[src/rtl/pkt_pkg.sv]
// pkt_pkg: shared types and default constants for the packet receive path.
// Used by pkt_deserializer, its bus interface and pkt_hold_reg.
package pkt_pkg;

    // Framing states: HUNT searches for the sync word, RECV counts out the packet body.
    typedef enum logic {
        HUNT = 1'b0,
        RECV = 1'b1
    } pkt_state_t;

    localparam int              PKT_W_DEF     = 64;
    localparam int              SYNC_W_DEF    = 4;
    localparam logic [SYNC_W_DEF-1:0] SYNC_WORD_DEF = 4'b1111;

endpackage

[src/rtl/pkt_deserializer_if.sv]
// pkt_deserializer_if: serial input side and packet hand-off side of the deserializer.
// The slave modport is the deserializer; the master modport is whoever drives the bits
// and consumes packets. par_err exists only when PKT_PARITY_CHECK_EN is defined.
interface pkt_deserializer_if
    import pkt_pkg::*;
#(
    parameter int PKT_W = PKT_W_DEF
);
    logic             din;
    logic             en;
    logic             pkt_rst;
    logic [PKT_W-1:0] dout;
    logic             pkt_valid;
    logic             pkt_ready;
    logic             busy;
    logic             ovf;
`ifdef PKT_PARITY_CHECK_EN
    logic             par_err;

    modport master (
        output din, en, pkt_rst, pkt_ready,
        input  dout, pkt_valid, busy, ovf, par_err
    );

    modport slave (
        input  din, en, pkt_rst, pkt_ready,
        output dout, pkt_valid, busy, ovf, par_err
    );
`else
    modport master (
        output din, en, pkt_rst, pkt_ready,
        input  dout, pkt_valid, busy, ovf
    );

    modport slave (
        input  din, en, pkt_rst, pkt_ready,
        output dout, pkt_valid, busy, ovf
    );
`endif

endinterface

[src/rtl/pkt_hold_reg.sv]
// pkt_hold_reg: single-entry valid/ready holding register with sticky overflow.
// A load is taken when the register is empty or being drained in the same cycle;
// otherwise the incoming word is dropped and ovf is set until clr_ovf.
module pkt_hold_reg
    import pkt_pkg::*;
#(
    parameter int W = PKT_W_DEF
) (
    input  logic         clk,
    input  logic         rst,
    input  logic         load,
    input  logic [W-1:0] data,
    input  logic         ready,
    input  logic         clr_ovf,
    output logic [W-1:0] dout,
    output logic         valid,
    output logic         ovf
);

    // Hold the packet until the consumer takes it; flag packets that arrive while full.
    always_ff @(posedge clk or negedge rst) begin
        if (!rst) begin
            dout  <= '0;
            valid <= 1'b0;
            ovf   <= 1'b0;
        end else begin
            if (load) begin
                if (!valid || ready) begin
                    dout  <= data;
                    valid <= 1'b1;
                end else begin
                    ovf   <= 1'b1;
                end
            end else if (valid && ready) begin
                valid <= 1'b0;
            end
            if (clr_ovf) begin
                ovf <= 1'b0;
            end
        end
    end

endmodule

[src/rtl/pkt_deserializer.sv]
// pkt_deserializer: hunts for SYNC_WORD in a serial stream, collects PKT_W bits
// (sync included, first bit ends up in the MSB) and hands the packet to pkt_hold_reg.
// Optional build macro PKT_PARITY_CHECK_EN: drop packets with odd overall parity and
// pulse par_err for one cycle instead.
module pkt_deserializer
    import pkt_pkg::*;
#(
    parameter int              PKT_W     = PKT_W_DEF,
    parameter int              SYNC_W    = SYNC_W_DEF,
    parameter logic [SYNC_W-1:0] SYNC_WORD = SYNC_WORD_DEF
) (
    input logic               clk,
    input logic               rst,
    pkt_deserializer_if.slave bus
);

    localparam int             CW       = $clog2(PKT_W + 1);
    localparam logic [CW-1:0]  LAST_CNT = CW'(PKT_W - 1);
    localparam logic [CW-1:0]  SYNC_CNT = CW'(SYNC_W);
    // The window and shift register only keep history; the newest bit comes straight from din.
    localparam int             HW       = (SYNC_W > 1) ? SYNC_W - 1 : 1;

    pkt_state_t        state;
    logic [HW-1:0]     win;
    logic [PKT_W-2:0]  shreg;
    logic [CW-1:0]     cnt;

    logic [HW:0]       win_ext;
    logic [SYNC_W-1:0] win_nxt;
    logic [PKT_W-1:0]  pkt_data;
    logic              done;
    logic              load;

    assign win_ext  = {win, bus.din};
    assign win_nxt  = win_ext[SYNC_W-1:0];
    assign pkt_data = {shreg, bus.din};
    assign done     = (state == RECV) && bus.en && !bus.pkt_rst && (cnt == LAST_CNT);
    assign bus.busy = (state == RECV);

    // Framing FSM: sync hunt, bit counting and abort handling.
    always_ff @(posedge clk or negedge rst) begin
        if (!rst) begin
            state <= HUNT;
            win   <= '0;
            shreg <= '0;
            cnt   <= '0;
        end else if (bus.pkt_rst) begin
            state <= HUNT;
            win   <= '0;
            shreg <= '0;
            cnt   <= '0;
        end else if (bus.en) begin
            case (state)
                HUNT: begin
                    win <= win_ext[HW-1:0];
                    if (win_nxt == SYNC_WORD) begin
                        state <= RECV;
                        shreg <= (PKT_W-1)'(SYNC_WORD);
                        cnt   <= SYNC_CNT;
                    end
                end
                RECV: begin
                    shreg <= pkt_data[PKT_W-2:0];
                    cnt   <= cnt + 1'b1;
                    if (done) begin
                        state <= HUNT;
                        win   <= '0;
                    end
                end
                default: state <= HUNT;
            endcase
        end
    end

`ifdef PKT_PARITY_CHECK_EN
    logic par_bad;

    assign par_bad = ^pkt_data;
    assign load    = done && !par_bad;

    // One-cycle error pulse for each completed packet that fails even parity.
    always_ff @(posedge clk or negedge rst) begin
        if (!rst) begin
            bus.par_err <= 1'b0;
        end else begin
            bus.par_err <= done && par_bad;
        end
    end
`else
    assign load = done;
`endif

    pkt_hold_reg #(
        .W (PKT_W)
    ) u_hold (
        .clk     (clk),
        .rst     (rst),
        .load    (load),
        .data    (pkt_data),
        .ready   (bus.pkt_ready),
        .clr_ovf (bus.pkt_rst),
        .dout    (bus.dout),
        .valid   (bus.pkt_valid),
        .ovf     (bus.ovf)
    );

endmodule

[src/flat_wrapper.sv]
// flat-port wrapper written by rule: the top's interface ports become plain ports
module pkt_deserializer_flat import pkt_pkg::*;
#(
    parameter int              PKT_W     = PKT_W_DEF,
    parameter int              SYNC_W    = SYNC_W_DEF,
    parameter logic [SYNC_W-1:0] SYNC_WORD = SYNC_WORD_DEF
)
  (clk, rst, bus_din, bus_en, bus_pkt_rst, bus_pkt_ready, bus_dout, bus_pkt_valid, bus_busy, bus_ovf);
  pkt_deserializer_if #(.PKT_W(PKT_W)) bus_i ();
  input logic clk;
  input logic rst;
  input wire logic [$bits(bus_i.din)-1:0] bus_din;
  input wire logic [$bits(bus_i.en)-1:0] bus_en;
  input wire logic [$bits(bus_i.pkt_rst)-1:0] bus_pkt_rst;
  input wire logic [$bits(bus_i.pkt_ready)-1:0] bus_pkt_ready;
  output wire logic [$bits(bus_i.dout)-1:0] bus_dout;
  output wire logic [$bits(bus_i.pkt_valid)-1:0] bus_pkt_valid;
  output wire logic [$bits(bus_i.busy)-1:0] bus_busy;
  output wire logic [$bits(bus_i.ovf)-1:0] bus_ovf;
  assign bus_i.din = bus_din;
  assign bus_i.en = bus_en;
  assign bus_i.pkt_rst = bus_pkt_rst;
  assign bus_i.pkt_ready = bus_pkt_ready;
  assign bus_dout = bus_i.dout;
  assign bus_pkt_valid = bus_i.pkt_valid;
  assign bus_busy = bus_i.busy;
  assign bus_ovf = bus_i.ovf;
  pkt_deserializer #(.PKT_W(PKT_W), .SYNC_W(SYNC_W), .SYNC_WORD(SYNC_WORD)) u_core (.clk(clk), .rst(rst), .bus(bus_i));
endmodule
[config.mk]
export PLATFORM = asap7
export DESIGN_NAME = pkt_deserializer_flat
export DESIGN_NICKNAME = d
export VERILOG_FILES = /design/src/rtl/pkt_pkg.sv /design/src/rtl/pkt_deserializer_if.sv /design/src/rtl/pkt_hold_reg.sv /design/src/rtl/pkt_deserializer.sv /design/src/flat_wrapper.sv
export SDC_FILE = /design/constraint.sdc
export NUM_CORES = 1
export LEC_CHECK = 0
export ABC_CLOCK_PERIOD_IN_PS = 299
export CAP_MARGIN = 40
export CORE_MARGIN = 1.2
export CORE_UTILIZATION = 34
export CORNER = TC
export DETAILED_ROUTE_END_ITERATION = 16
export DONT_BUFFER_PORTS = 1
export REMOVE_ABC_BUFFERS = 1
export SLEW_MARGIN = 20
export SYNTH_ARGS = -nofsm -noshare
export SYNTH_HDL_FRONTEND = slang
export SYNTH_SLANG_ARGS = --single-unit
export TNS_END_PERCENT = 10
[constraint.sdc]
# times in ps, capacitances in fF
create_clock -name clk -period 299 [get_ports clk]
set_input_delay 14.95 -clock clk [delete_from_list [all_inputs] [get_ports clk]]
set_output_delay 14.95 -clock clk [all_outputs]
set_load 0.5 [all_outputs]
Word-level counts from Yosys, hierarchy flattened
Index checks and enable logic that the tools add are counted.
Operators by class
  add/sub/neg operators: 1
  equal/unequal tests: 6
  muxes and demuxes: 23
  bitwise logic cells: 1
  reductions and logical operators: 15
Operator list (count)
  63-bit 2-to-1 mux: 3
  63-bit case mux with 2 select lines: 1
  7-bit 2-to-1 mux: 3
  7-bit case mux with 2 select lines: 1
  1-bit 2-to-1 mux: 10
  2-bit AND reduction: 5
  3-bit 2-to-1 mux: 3
  7-bit by 1-bit adder with 7-bit output (second input constant): 1
  7-bit by 6-bit == test with 1-bit output (second input constant): 1
  3-bit case mux with 2 select lines: 1
  2-bit nonzero test: 3
  4-bit == test (second input constant): 1
  1-bit logical AND: 4
  2-bit inequality test (second input constant): 2
  3-bit by 2-bit inequality test with 1-bit output (second input constant): 1
  3-bit inequality test (second input constant): 1
  1-bit logical NOT: 2
  1-bit case mux with 2 select lines: 1
  1-bit logical OR: 1
  1-bit NOT: 1
Word-level totals
  bits in registers: 140
  bits of input ports: 6
  output and inout port bits: 67
  logic and storage cells: 53

Logic depth before layout (Yosys ltp)
Gate-level depths: netlist of the first run.
  depth after elaboration: 7
  mapped depth: 7
  mapped depth without buffers: 4

Modules after synthesis
A second synthesis of the first run with hierarchy kept.
Second synthesis, totals
  cells, all modules: 569
  area total of the unflattened synthesis: 89.273 um2
By module, submodules not included
  pkt_deserializer: times used 1, cells an instance 289, area each 46.306 um2
  pkt_hold_reg: times used 1, cells an instance 280, area each 42.967 um2

Worst setup path before layout of the first run
No wires, ideal clock.
  path kind: flip-flop to flip-flop
  from: register u_core.cnt[1]
  to: register u_core.u_hold.dout[10]
  library setup time: 24.1 ps
  data arrival time: 238.6 ps
  setup slack: 36.3 ps
  cell stages (with the launch flop): 6
  buffers on the path: 1
  period minus slack after synthesis: 262.7 ps
  cells stage by stage: DFFASRHQNx1 OR5x1 NOR3x2 NAND2x2 BUFx3 AOI21x1
On the way
  cells in the longest elaborated chain, start to end: 3
Ends and longest elaborated chain
  start: declaration: RTL line pkt_deserializer.sv:26  | logic [CW-1:0] cnt;
  start signal: assignment: RTL line pkt_deserializer.sv:64  | cnt <= cnt + 1'b1;
  7-bit by 6-bit == test with 1-bit output: RTL line pkt_deserializer.sv:37  | assign done = (state == RECV) && bus.en && !bus.pkt_rst && (cnt == LAST_CNT);
  1-bit logical AND: RTL line pkt_deserializer.sv:37
  2-bit AND reduction (no source line)
  end signal: assignment: RTL line pkt_hold_reg.sv:29  | dout <= data;
  end: declaration: RTL line pkt_hold_reg.sv:15  | output logic [W-1:0] dout,
No other way between the ends.
A chain may end at the register's enable or synchronous reset.

Worst setup path in the final report of the first run
  from: register u_core.state, in the netlist u_core.bus.busy
  to: register u_core.u_hold.dout[0]
On the way
  cells in the longest elaborated chain, start to end: 4
Ends and longest elaborated chain
  start: declaration: RTL line pkt_deserializer.sv:23  | pkt_state_t state;
  start signal: assignment: RTL line pkt_deserializer.sv:43  | state <= HUNT;
  start signal: assignment: RTL line pkt_deserializer.sv:48  | state <= HUNT;
  start signal: assignment: RTL line pkt_deserializer.sv:57  | state <= RECV;
  1-bit logical AND (3 in series): RTL line pkt_deserializer.sv:37
  2-bit AND reduction (no source line)
No other way between the ends.

==> results by group, run 1 <==
Outcome
  • Outcome: completed

Setup path
  • Startpoint Class: flip-flop
  • Critical Path Fanout Max: 21
  • Critical path arrival: 349 ps
  • Setup CP Type: flip-flop to flip-flop
  • WP data required: 364 ps
  • Critical Path Sink Type: flip-flop

Hold path
  • Hold Path Class: input port to flip-flop

Timing
  • Count of final hold-check violations: 0
  • Fmax: 3.52 GHz
  • Setup Viol. Count Final: 0
  • Slew HR: 51.9%
  • Fin Clk Skew: 5.79 ps
  • Min Tclk post-route: 284 ps
  • Setup TNS: 0 ps
  • Worst setup margin: 15.1 ps
  • Max-slew violations: 0
  • Tcrit/Tclk final: 94.9%
  • RSZ-0062 raised after global routing: false
  • Slew @ Worst Pin: 154 ps

Yosys
  • Synth async-reset ratio: 100%
  • Synth top area cells: DFFASRHQNx1, OAI22x1, AOI21x1
  • Synth unique cells: 29
  • Synth Cell Area: 88.1 um2
  • Cell count after synthesis: 502
  • Synth Flop Type: DFFASRHQNx1
  • Yosys Warn Count: 1
  • Most frequent cells after synthesis: DFFASRHQNx1, INVx1, AND3x1
  • Synth Area per Inst: 0.175 um2
  • Post-synth top area cell: DFFASRHQNx1
  • Yosys top cell area share: 60.3%
  • Synth Register Bits: 140
  • Cell with the most instances after synthesis: DFFASRHQNx1
  • Register area share after synthesis: 60.3%

Routing
  • M4 routed WL: 116 um
  • Routed vias/inst: 6.68
  • Via Count: 5341
  • Final antenna-violating net count: 0
  • Number of DRC markers in iteration 0: 140
  • Final wirelength: 1.59 mm
  • Post-DR wirelength/cell: 1.99 um
  • Wl on M2: 661 um
  • M3 wire len: 789 um
  • DRT Pass-1 Iters: 4
  • # DRC: 0

Clocking
  • Clk sinks: 140
  • CTS tree: built
  • Clock buffer count from CTS: 17
  • CTS clk-pin slew, worst paths: 18 ps
  • Latest clock arrival within the worst-skew pair: 84 ps
  • Setup Fix Bufs, Post-CTS: 0
  • H-tree levels: 4
  • Root Driver: BUFx4
  • Clock Tree Buf Depth: 2

Placed design
  • Gpl congestion: 0.539
  • Input/output buffers: 0
  • Pre-CTS setup slack: 16.9 ps
  • DP Cell Count: 739
  • Hpwl dp: 1.03 mm

Floorplan
  • Io pins: 73
  • Die height: 18.5 um
  • Core ar.: 255 um2
  • Rows: 59
  • Initial Util: 34.5%
  • Die W: 18.5 um
  • Die area: 342 um2

Cells and area
  • Share of cells above drive strength 1: 12.8%
  • N_diodes: 0
  • Final nets: 675
  • Layout area overhead: 19.6%
  • Non-filler cells, final: 800

Global routing
  • GRT overflow: 0
  • Largest net degree at the start of global routing: 141
  • Vias in the first global route: 4968
  • GRT Util Overall: 5.83%
  • First-pass GRT wire length: 2.64 mm

Power and ir drop
  • P per Cell Area: 9410 nW/um2
  • Max IR drop VDD: 4.34 mV
  • P_leak: 71.9 nW
  • Overall power: 992 uW

Flow run
  • Max Cap Viol: 0
placed cells by master, fill, tap and decap left out, types with 4 or more instances in the layout:
master	n
NOR2x1	4
AO21x1	9
OAI22x1	59
AND3x1	71
AOI21x1	64
AOI221x1	4
BUFx6f	4
INVx1	81
BUFx2	25
DFFASRHQNx1	140
OR4x1	5
OR3x1	4
TIEHIx1	140
AND2x2	4
BUFx10	19
BUFx3	9
stage by stage:
stage,utilization (%),instance area [um2],hold WS [ps]
floorplan,-,90.9,-6.21
global placement,37.6,96.1,1.56
detailed placement,37.6,96.1,1.68
CTS,40.8,104,3.62
global route,41.2,105,2.76
finish,41.2,105,3.01
per-layer routing:
| metal | part of all wire [%] | vias to the layer above | track usage (%) |
|---|---|---|---|
| M2 | 41 | 3136 | 14.5 |
| M4 | 7.3 | 43 | 2.12 |
| M5 | 1.6 | 0 | 1.11 |
| M3 | 50 | 246 | 11.0 |
| M7 | 0 | - | 0 |
| M6 | 0 | 0 | 0 |
| M1 | - | 1916 | - |
layout make-up:
| type | instances | area (um2) |
|---|---|---|
| Timing Repair Buffer | 44 | 4.83 |
| Sequential cell | 140 | 53.1 |
| Multi-Input combinational cell | 245 | 28.2 |
| Tie cell | 140 | 6.12 |
| Tap cell | 118 | 3.44 |
| Inverter | 81 | 3.54 |
| Clock buffer | 18 | 3.57 |
| Fill cell | 1191 | 150 |
| Clock inverter | 14 | 2.60 |
flip-flops by register name (all words and copies together), names as in the netlist:
name / cells
u_core.cnt: 7
u_core.u_hold.dout: 64
u_core.shreg: 63
u_core.bus.busy: 1
u_core.u_hold.ovf: 1
u_core.win: 3
u_core.u_hold.valid: 1
kinds of logic (layout without fill, tap and decap cells):
kind of cell / Yosys count / count (layout) / share of synthesized area (%)
compound gates: 148 / 148 / 21.8
flops: 140 / 140 / 60.3
buf+inv: 116 / 157 / 7.68
simple gates: 97 / 97 / 10.2
other cells: 1 / 140 / 0.0497
critical path, cell delays in order, from the launching register on:
cell and delay, ps:
DFFASRHQNx1 67, NOR2x2 28, OA211x2 51, NAND2x2 36
BUFx6f 40, AO21x1 27
worst paths after layout:
kind                                           to       startpoint  depth (start not counted)  slack, ps
max                         u_core.u_hold.dout[0]  u_core.bus.busy                          5         15
min                        u_core.u_hold.dout[20]           bus_en                          3          3
max reg2reg                 u_core.u_hold.dout[0]  u_core.bus.busy                          5         15
min reg2reg                         u_core.win[2]    u_core.win[2]                          1         56
max in group asynchronous  u_core.u_hold.dout[22]              rst                          8        145
min in group asynchronous   u_core.u_hold.dout[8]              rst                          6         13
timing repair:
action                     CTS  global route
hold endpoints to repair   217            29
setup endpoints to repair    0             2
hold buffers                25             2
power breakdown:
group	switching [mW]	internal [mW]	total, mW
registers	0.00240	0.383	0.386
clock network	0.259	0.279	0.538
logic	0.0519	0.0161	0.0681
Note: power is estimated with default switching activity, not from simulation.
==> inputs of run 2 (changes only) <==
==> constraint.sdc (replaced) <==
# times in ps, capacitances in fF
create_clock -name clk -period 299 [get_ports clk]
set_input_delay 0 -clock clk [delete_from_list [all_inputs] [get_ports clk]]
set_output_delay 0 -clock clk [all_outputs]
set_load 0.5 [all_outputs]
==> results by group, run 2 (same netlist as run 1, synthesis figures left out) <==
Floorplan
  • Io pins: 73 (unchanged)
  • Die height: 18.5 um (unchanged)
  • Die W: 18.5 um (unchanged)
  • Die area: 342 um2 (unchanged)
  • Rows: 59 (unchanged)
  • Core ar.: 255 um2 (unchanged)
  • Initial Util: 34.5% (unchanged)

Clocking
  • Root Driver: BUFx4
  • CTS tree: built
  • H-tree levels: 4 (unchanged)
  • Clock Tree Buf Depth: 2 (unchanged)
  • Latest clock arrival within the worst-skew pair: 84 ps (about the same)
  • Clock buffer count from CTS: 17 (unchanged)
  • CTS clk-pin slew, worst paths: 16 ps (about the same)
  • Clk sinks: 140 (unchanged)

Routing
  • Post-DR wirelength/cell: 1.97 um (-1.0%)
  • Via Count: 5340 (-0.019%)
  • DRT Pass-1 Iters: 4 (unchanged)
  • Number of DRC markers in iteration 0: 113 (-19%)
  • Final wirelength: 1.59 mm (-0.38%)
  • Final antenna-violating net count: 0 (unchanged)
  • Routed vias/inst: 6.63 (-0.64%)
  • # DRC: 0 (unchanged)

Placed design
  • Input/output buffers: 0 (unchanged)
  • DP Cell Count: 739 (unchanged)
  • Hpwl dp: 1.03 mm (unchanged)
  • Gpl congestion: 0.539 (unchanged)

Setup path
  • Reg2Reg Capture Point: u_core.u_hold.dout[0]
  • Critical Path Fanout Max: 21 (unchanged)
  • Start point of the critical path: u_core.bus.busy
  • R2R Setup Slk: 15 ps (about the same)
  • Critical path arrival: 348 ps (about the same)
  • Worst r2r src: u_core.bus.busy
  • Setup CP Type: flip-flop to flip-flop
  • WP data required: 364 ps (about the same)
  • Critical Path Sink Type: flip-flop
  • Startpoint Class: flip-flop
  • R2R depth: 5 (unchanged)
  • Setup crit end: u_core.u_hold.dout[0]

Cells and area
  • Top Registers: u_core.u_hold.dout x64, u_core.shreg x63, u_core.cnt x7
  • Top reg by flops: u_core.u_hold.dout
  • Max FFs per register: 64 (unchanged)
  • Commonest non-fill, non-tap cells in the layout: DFFASRHQNx1, TIEHIx1, INVx1
  • N_diodes: 0 (unchanged)
  • Non-filler cells, final: 805 (+0.63%)
  • Layout area overhead: 20.0%
  • Share of cells above drive strength 1: 13.4% (+0.63 points)
  • Final nets: 680 (+0.74%)

Global routing
  • GRT overflow: 0 (unchanged)
  • GRT Util Overall: 5.82% (-0.016 points)
  • First-pass GRT wire length: 2.64 mm (about the same)
  • Vias in the first global route: 4998 (+0.60%)
  • Largest net degree at the start of global routing: 141 (unchanged)

Flow run
  • Max Cap Viol: 0 (unchanged)

Timing
  • Fin Clk Skew: 5.66 ps (-0.132 ps)
  • Tcrit/Tclk final: 94.9% (about the same)
  • Count of final hold-check violations: 0 (unchanged)
  • Slew HR: 56.5% (+4.7 points)
  • Setup Viol. Count Final: 0 (unchanged)
  • Slew @ Worst Pin: 139 ps (-14.9 ps)
  • Max-slew violations: 0 (unchanged)
  • RSZ-0062 raised after global routing: false
  • Min Tclk post-route: 284 ps (+0.00450 ps)
  • Fmax: 3.52 GHz (about the same)

Power and ir drop
  • Max IR drop VDD: 4.34 mV (about the same)
  • P per Cell Area: 9390 nW/um2 (-0.22%)
  • P_leak: 72.3 nW (+0.59%)
  • Overall power: 993 uW (+0.13%)

Outcome
  • Outcome: completed

Hold path
  • HP Start: bus_pkt_rst
  • Hold Path Class: input port to flip-flop
## run 2: changes by cell type in the layout (fill, tap and decap cells not counted)
cell / previous run / this run
BUFx2: 25 / 30
## run 2: repair_timing
action                                  4_1_cts  5_1_grt
setup buffers                                 0        0
hold buffers                                 30        2
endpoints found under the setup margin        0        2
hold endpoints to repair                    223       29
## run 2: worst min path at each step
stage,to,slack [ps],cells after the start
2_1_floorplan,u_core.bus.busy,-21,0
3_3_place_gp,u_core.shreg[7],-13,0
3_5_place_dp,u_core.shreg[8],-13,0
4_1_cts,u_core.cnt[3],3,6
5_1_grt,u_core.cnt[3],2,6
6_report,u_core.cnt[3],5,6
## run 2: cell type report
type | count | area [um2]
inverters | 81 | 3.54
repair buffers | 49 | 5.19
clock inverters | 14 | 2.60
multi-input cells | 245 | 28.2
fillers | 1191 | 150
tie cells | 140 | 6.12
clock buffers | 18 | 3.57
flip-flops and latches | 140 | 53.1
well taps | 118 | 3.44
## run 2: metrics by stage
| stage | setup TNS, ps | worst slack, ps | hold WS (ps) | area (um2) | utilization [%] |
|---|---|---|---|---|---|
| floorplan | -19199 | -178 | -21.2 | 90.9 | - |
| global placement | 0 | 19.8 | -13.4 | 96.1 | 37.6 |
| detailed placement | 0 | 16.9 | -13.3 | 96.1 | 37.6 |
| CTS | 0 | 11.4 | 2.75 | 105 | 41.0 |
| global route | 0 | 4.39 | 1.93 | 106 | 41.4 |
| finish | 0 | 15.1 | 4.97 | 106 | 41.4 |
## run 2: report_power, final
group          total (mW)  internal [mW]  leakage [nW]  switching (mW)
logic              0.0692         0.0170          41.1          0.0522
registers           0.386          0.383          24.0         0.00241
clock network       0.538          0.279          7.28           0.259
total               0.993          0.679          72.3           0.314
## run 2: routing by layer
| metal | routed length [um] | track usage [%] | part of all wire, % |
|---|---|---|---|
| M3 | 787 | 11.0 | 50 |
| M7 | 0 | 0 | 0 |
| M2 | 657 | 14.3 | 41 |
| M6 | 0 | 0 | 0 |
| M5 | 26 | 1.11 | 1.6 |
| M4 | 116 | 2.14 | 7.3 |
## run 2: worst max-delay path, cell delays in order (launching register included)
cell and delay (ps):
DFFASRHQNx1 67, NOR2x2 28, OA211x2 51, NAND2x2 37, BUFx6f 40, AO21x1 27
==> inputs of run 3 (changes only) <==
--- a/config.mk
+++ b/config.mk
@@ -12,6 +12,7 @@
 export CORNER = TC
 export DETAILED_ROUTE_END_ITERATION = 16
 export DONT_BUFFER_PORTS = 1
+export PLACE_DENSITY = 0.54
 export REMOVE_ABC_BUFFERS = 1
 export SLEW_MARGIN = 20
 export SYNTH_ARGS = -nofsm -noshare
==> results by group, run 3 (same netlist as run 1, synthesis figures left out) <==
Cells and area
  • N_diodes: 0 (unchanged)
  • Top Registers: u_core.u_hold.dout x64, u_core.shreg x63, u_core.cnt x7
  • Commonest non-fill, non-tap cells in the layout: DFFASRHQNx1, TIEHIx1, INVx1
  • Final nets: 680 (unchanged)
  • Top reg by flops: u_core.u_hold.dout
  • Max FFs per register: 64 (unchanged)
  • Non-filler cells, final: 804 (-0.12%)
  • Layout area overhead: 18.6%
  • Multi-input logic area: 28.2 um2 (unchanged)
  • Fill cells: 1254 (+5.3%)
  • Register area: 53.1 um2 (unchanged)
  • Share of cells above drive strength 1: 13.3% (-0.13 points)

Floorplan
  • Core ar.: 255 um2 (unchanged)
  • Rows: 59 (unchanged)
  • Io pins: 73 (unchanged)
  • Die W: 18.5 um (unchanged)
  • Die height: 18.5 um (unchanged)
  • Die area: 342 um2 (unchanged)
  • Initial Util: 34.5% (unchanged)

Timing
  • Setup TNS: 0 ps (unchanged)
  • Slew @ Worst Pin: 175 ps (+36.3 ps)
  • Fin Clk Skew: 7.78 ps (+2.12 ps)
  • Tcrit/Tclk final: 96.2% (+1.2 points)
  • Hold slack: 4.34 ps (-0.631 ps)
  • Count of final hold-check violations: 0 (unchanged)
  • Slew HR: 45.2% (-11 points)
  • Min Tclk post-route: 288 ps (+3.64 ps)
  • Max-slew violations: 0 (unchanged)
  • RSZ-0062 raised after global routing: false
  • Fmax: 3.48 GHz (-1.3%)
  • Setup Viol. Count Final: 0 (unchanged)

Global routing
  • First-pass GRT wire length: 2.70 mm (+2.0%)
  • GRT overflow: 0 (unchanged)
  • GRT Util Overall: 6.01% (+0.19 points)
  • Vias in the first global route: 5094 (+1.9%)
  • Largest net degree at the start of global routing: 141 (unchanged)

Setup path
  • Critical Path Sink Type: flip-flop
  • Reg2Reg Capture Point: u_core.u_hold.ovf
  • Critical Path Slowest Stage Cell: OR5x1
  • Worst r2r src: u_core.cnt[4]
  • R2R Setup Slk: 11 ps (-4 ps)
  • Setup crit end: u_core.u_hold.ovf
  • Crit path largest cell delay: 69 ps (about the same)
  • WP data required: 369 ps (+5 ps)
  • Critical path arrival: 358 ps (+9 ps)
  • Setup CP Type: flip-flop to flip-flop
  • Cell Chain, Critical Path: OR5x1 -> NOR3x2 -> BUFx6f -> AND3x1 -> OA21x2
  • Startpoint Class: flip-flop
  • Critical Path Fanout Max: 68 (+220%)
  • Start point of the critical path: u_core.cnt[4]
  • R2R depth: 5 (unchanged)

Hold path
  • HP Start: bus_pkt_rst
  • Hold Path Class: input port to flip-flop
  • WHS Path Cells: 6 (unchanged)

Clocking
  • Clock buffer count from CTS: 17 (unchanged)
  • Clock Tree Buf Depth: 2 (unchanged)
  • Setup Fix Bufs, Post-CTS: 0 (unchanged)
  • CTS tree: built
  • Clk sinks: 140 (unchanged)
  • H-tree levels: 4 (unchanged)
  • Latest clock arrival within the worst-skew pair: 86 ps (+2 ps)
  • CTS clk-pin slew, worst paths: 16 ps (about the same)
  • Root Driver: BUFx4

Placed design
  • Input/output buffers: 0 (unchanged)
  • Gpl congestion: 0.534 (-0.85%)
  • DP Cell Count: 739 (unchanged)
  • Hpwl dp: 1.01 mm (-1.3%)

Routing
  • M3 wire len: 776 um (-1.4%)
  • Wl on M2: 683 um (+4.0%)
  • M4 routed WL: 137 um (+18%)
  • Final wirelength: 1.64 mm (+3.1%)
  • DRT Pass-1 Iters: 3 (-1)
  • Post-DR wirelength/cell: 2.03 um (+3.2%)
  • # DRC: 0 (unchanged)
  • Routed vias/inst: 6.70 (+0.97%)
  • Number of DRC markers in iteration 0: 165 (+46%)
  • Via Count: 5385 (+0.84%)
  • Final antenna-violating net count: 0 (unchanged)

Power and ir drop
  • P_leak: 71.9 nW (-0.53%)
  • Max IR drop VDD: 3.43 mV (-21%)
  • P per Cell Area: 9370 nW/um2 (-0.26%)

Outcome
  • Outcome: completed

Flow run
  • Max Cap Viol: 0 (unchanged)
-- run 3: layout make-up --
| cell class | instances | share of cell area [%] |
|---|---|---|
| sequential | 140 | 50.8 |
| multi-input combinational | 245 | 27.0 |
| clock buffer | 23 | 4.06 |
| clock inverter | 8 | 0.684 |
| tie | 140 | 5.86 |
| timing repair buffer | 49 | 4.91 |
| tap | 118 | 3.29 |
| inverter | 81 | 3.39 |
-- run 3: per-stage QoR --
| stage | util, % | power, mW | setup WS, ps | instance area (um2) |
|---|---|---|---|---|
| floorplan | - | 0.432 | -178 | 90.9 |
| global route | 40.9 | 1.01 | 5.13 | 104 |
| detailed placement | 37.6 | 0.441 | 13.2 | 96.1 |
| CTS | 40.5 | 0.981 | 11.8 | 103 |
| finish | 40.9 | 0.979 | 11.5 | 104 |
| global placement | 37.6 | 0.440 | 17.7 | 96.1 |
-- run 3: worst max-delay path: cells and delay by family (launching register included) --
| kind | cells | cell delay, ps |
|---|---|---|
| AOI/OAI and AO/OA | 1 | 21 |
| and+or+nand+nor | 3 | 129 |
| DFF | 1 | 66 |
| buffers and inverters | 1 | 50 |
-- run 3: worst min path at each step --
stage                              to  slack (ps)
2_1_floorplan         u_core.bus.busy         -21
3_3_place_gp   u_core.u_hold.dout[63]         -17
3_5_place_dp   u_core.u_hold.dout[63]         -17
4_1_cts                 u_core.win[0]         0.6
5_1_grt                 u_core.cnt[3]           2
6_report                u_core.cnt[3]           4
-- run 3: routing by layer --
metal | GRT usage [%] | vias up | part of all wire, %
M1 | - | 1925 | -
M2 | 14.6 | 3143 | 42
M3 | 11.4 | 268 | 47
M4 | 2.49 | 49 | 8.4
M5 | 1.14 | 0 | 2.3
M6 | 0 | 0 | 0
M7 | 0 | - | 0
-- run 3: what timing repair did --
action / 4_1_cts / 5_1_grt
setup endpoints to repair: 0 / 0
hold buffers: 29 / 3
hold endpoints to repair: 222 / 13
-- run 3: power by group --
group          switching [mW]  internal, mW
sequential            0.00235         0.384
clock                   0.223         0.300
combinational          0.0527        0.0168
total                   0.278         0.701
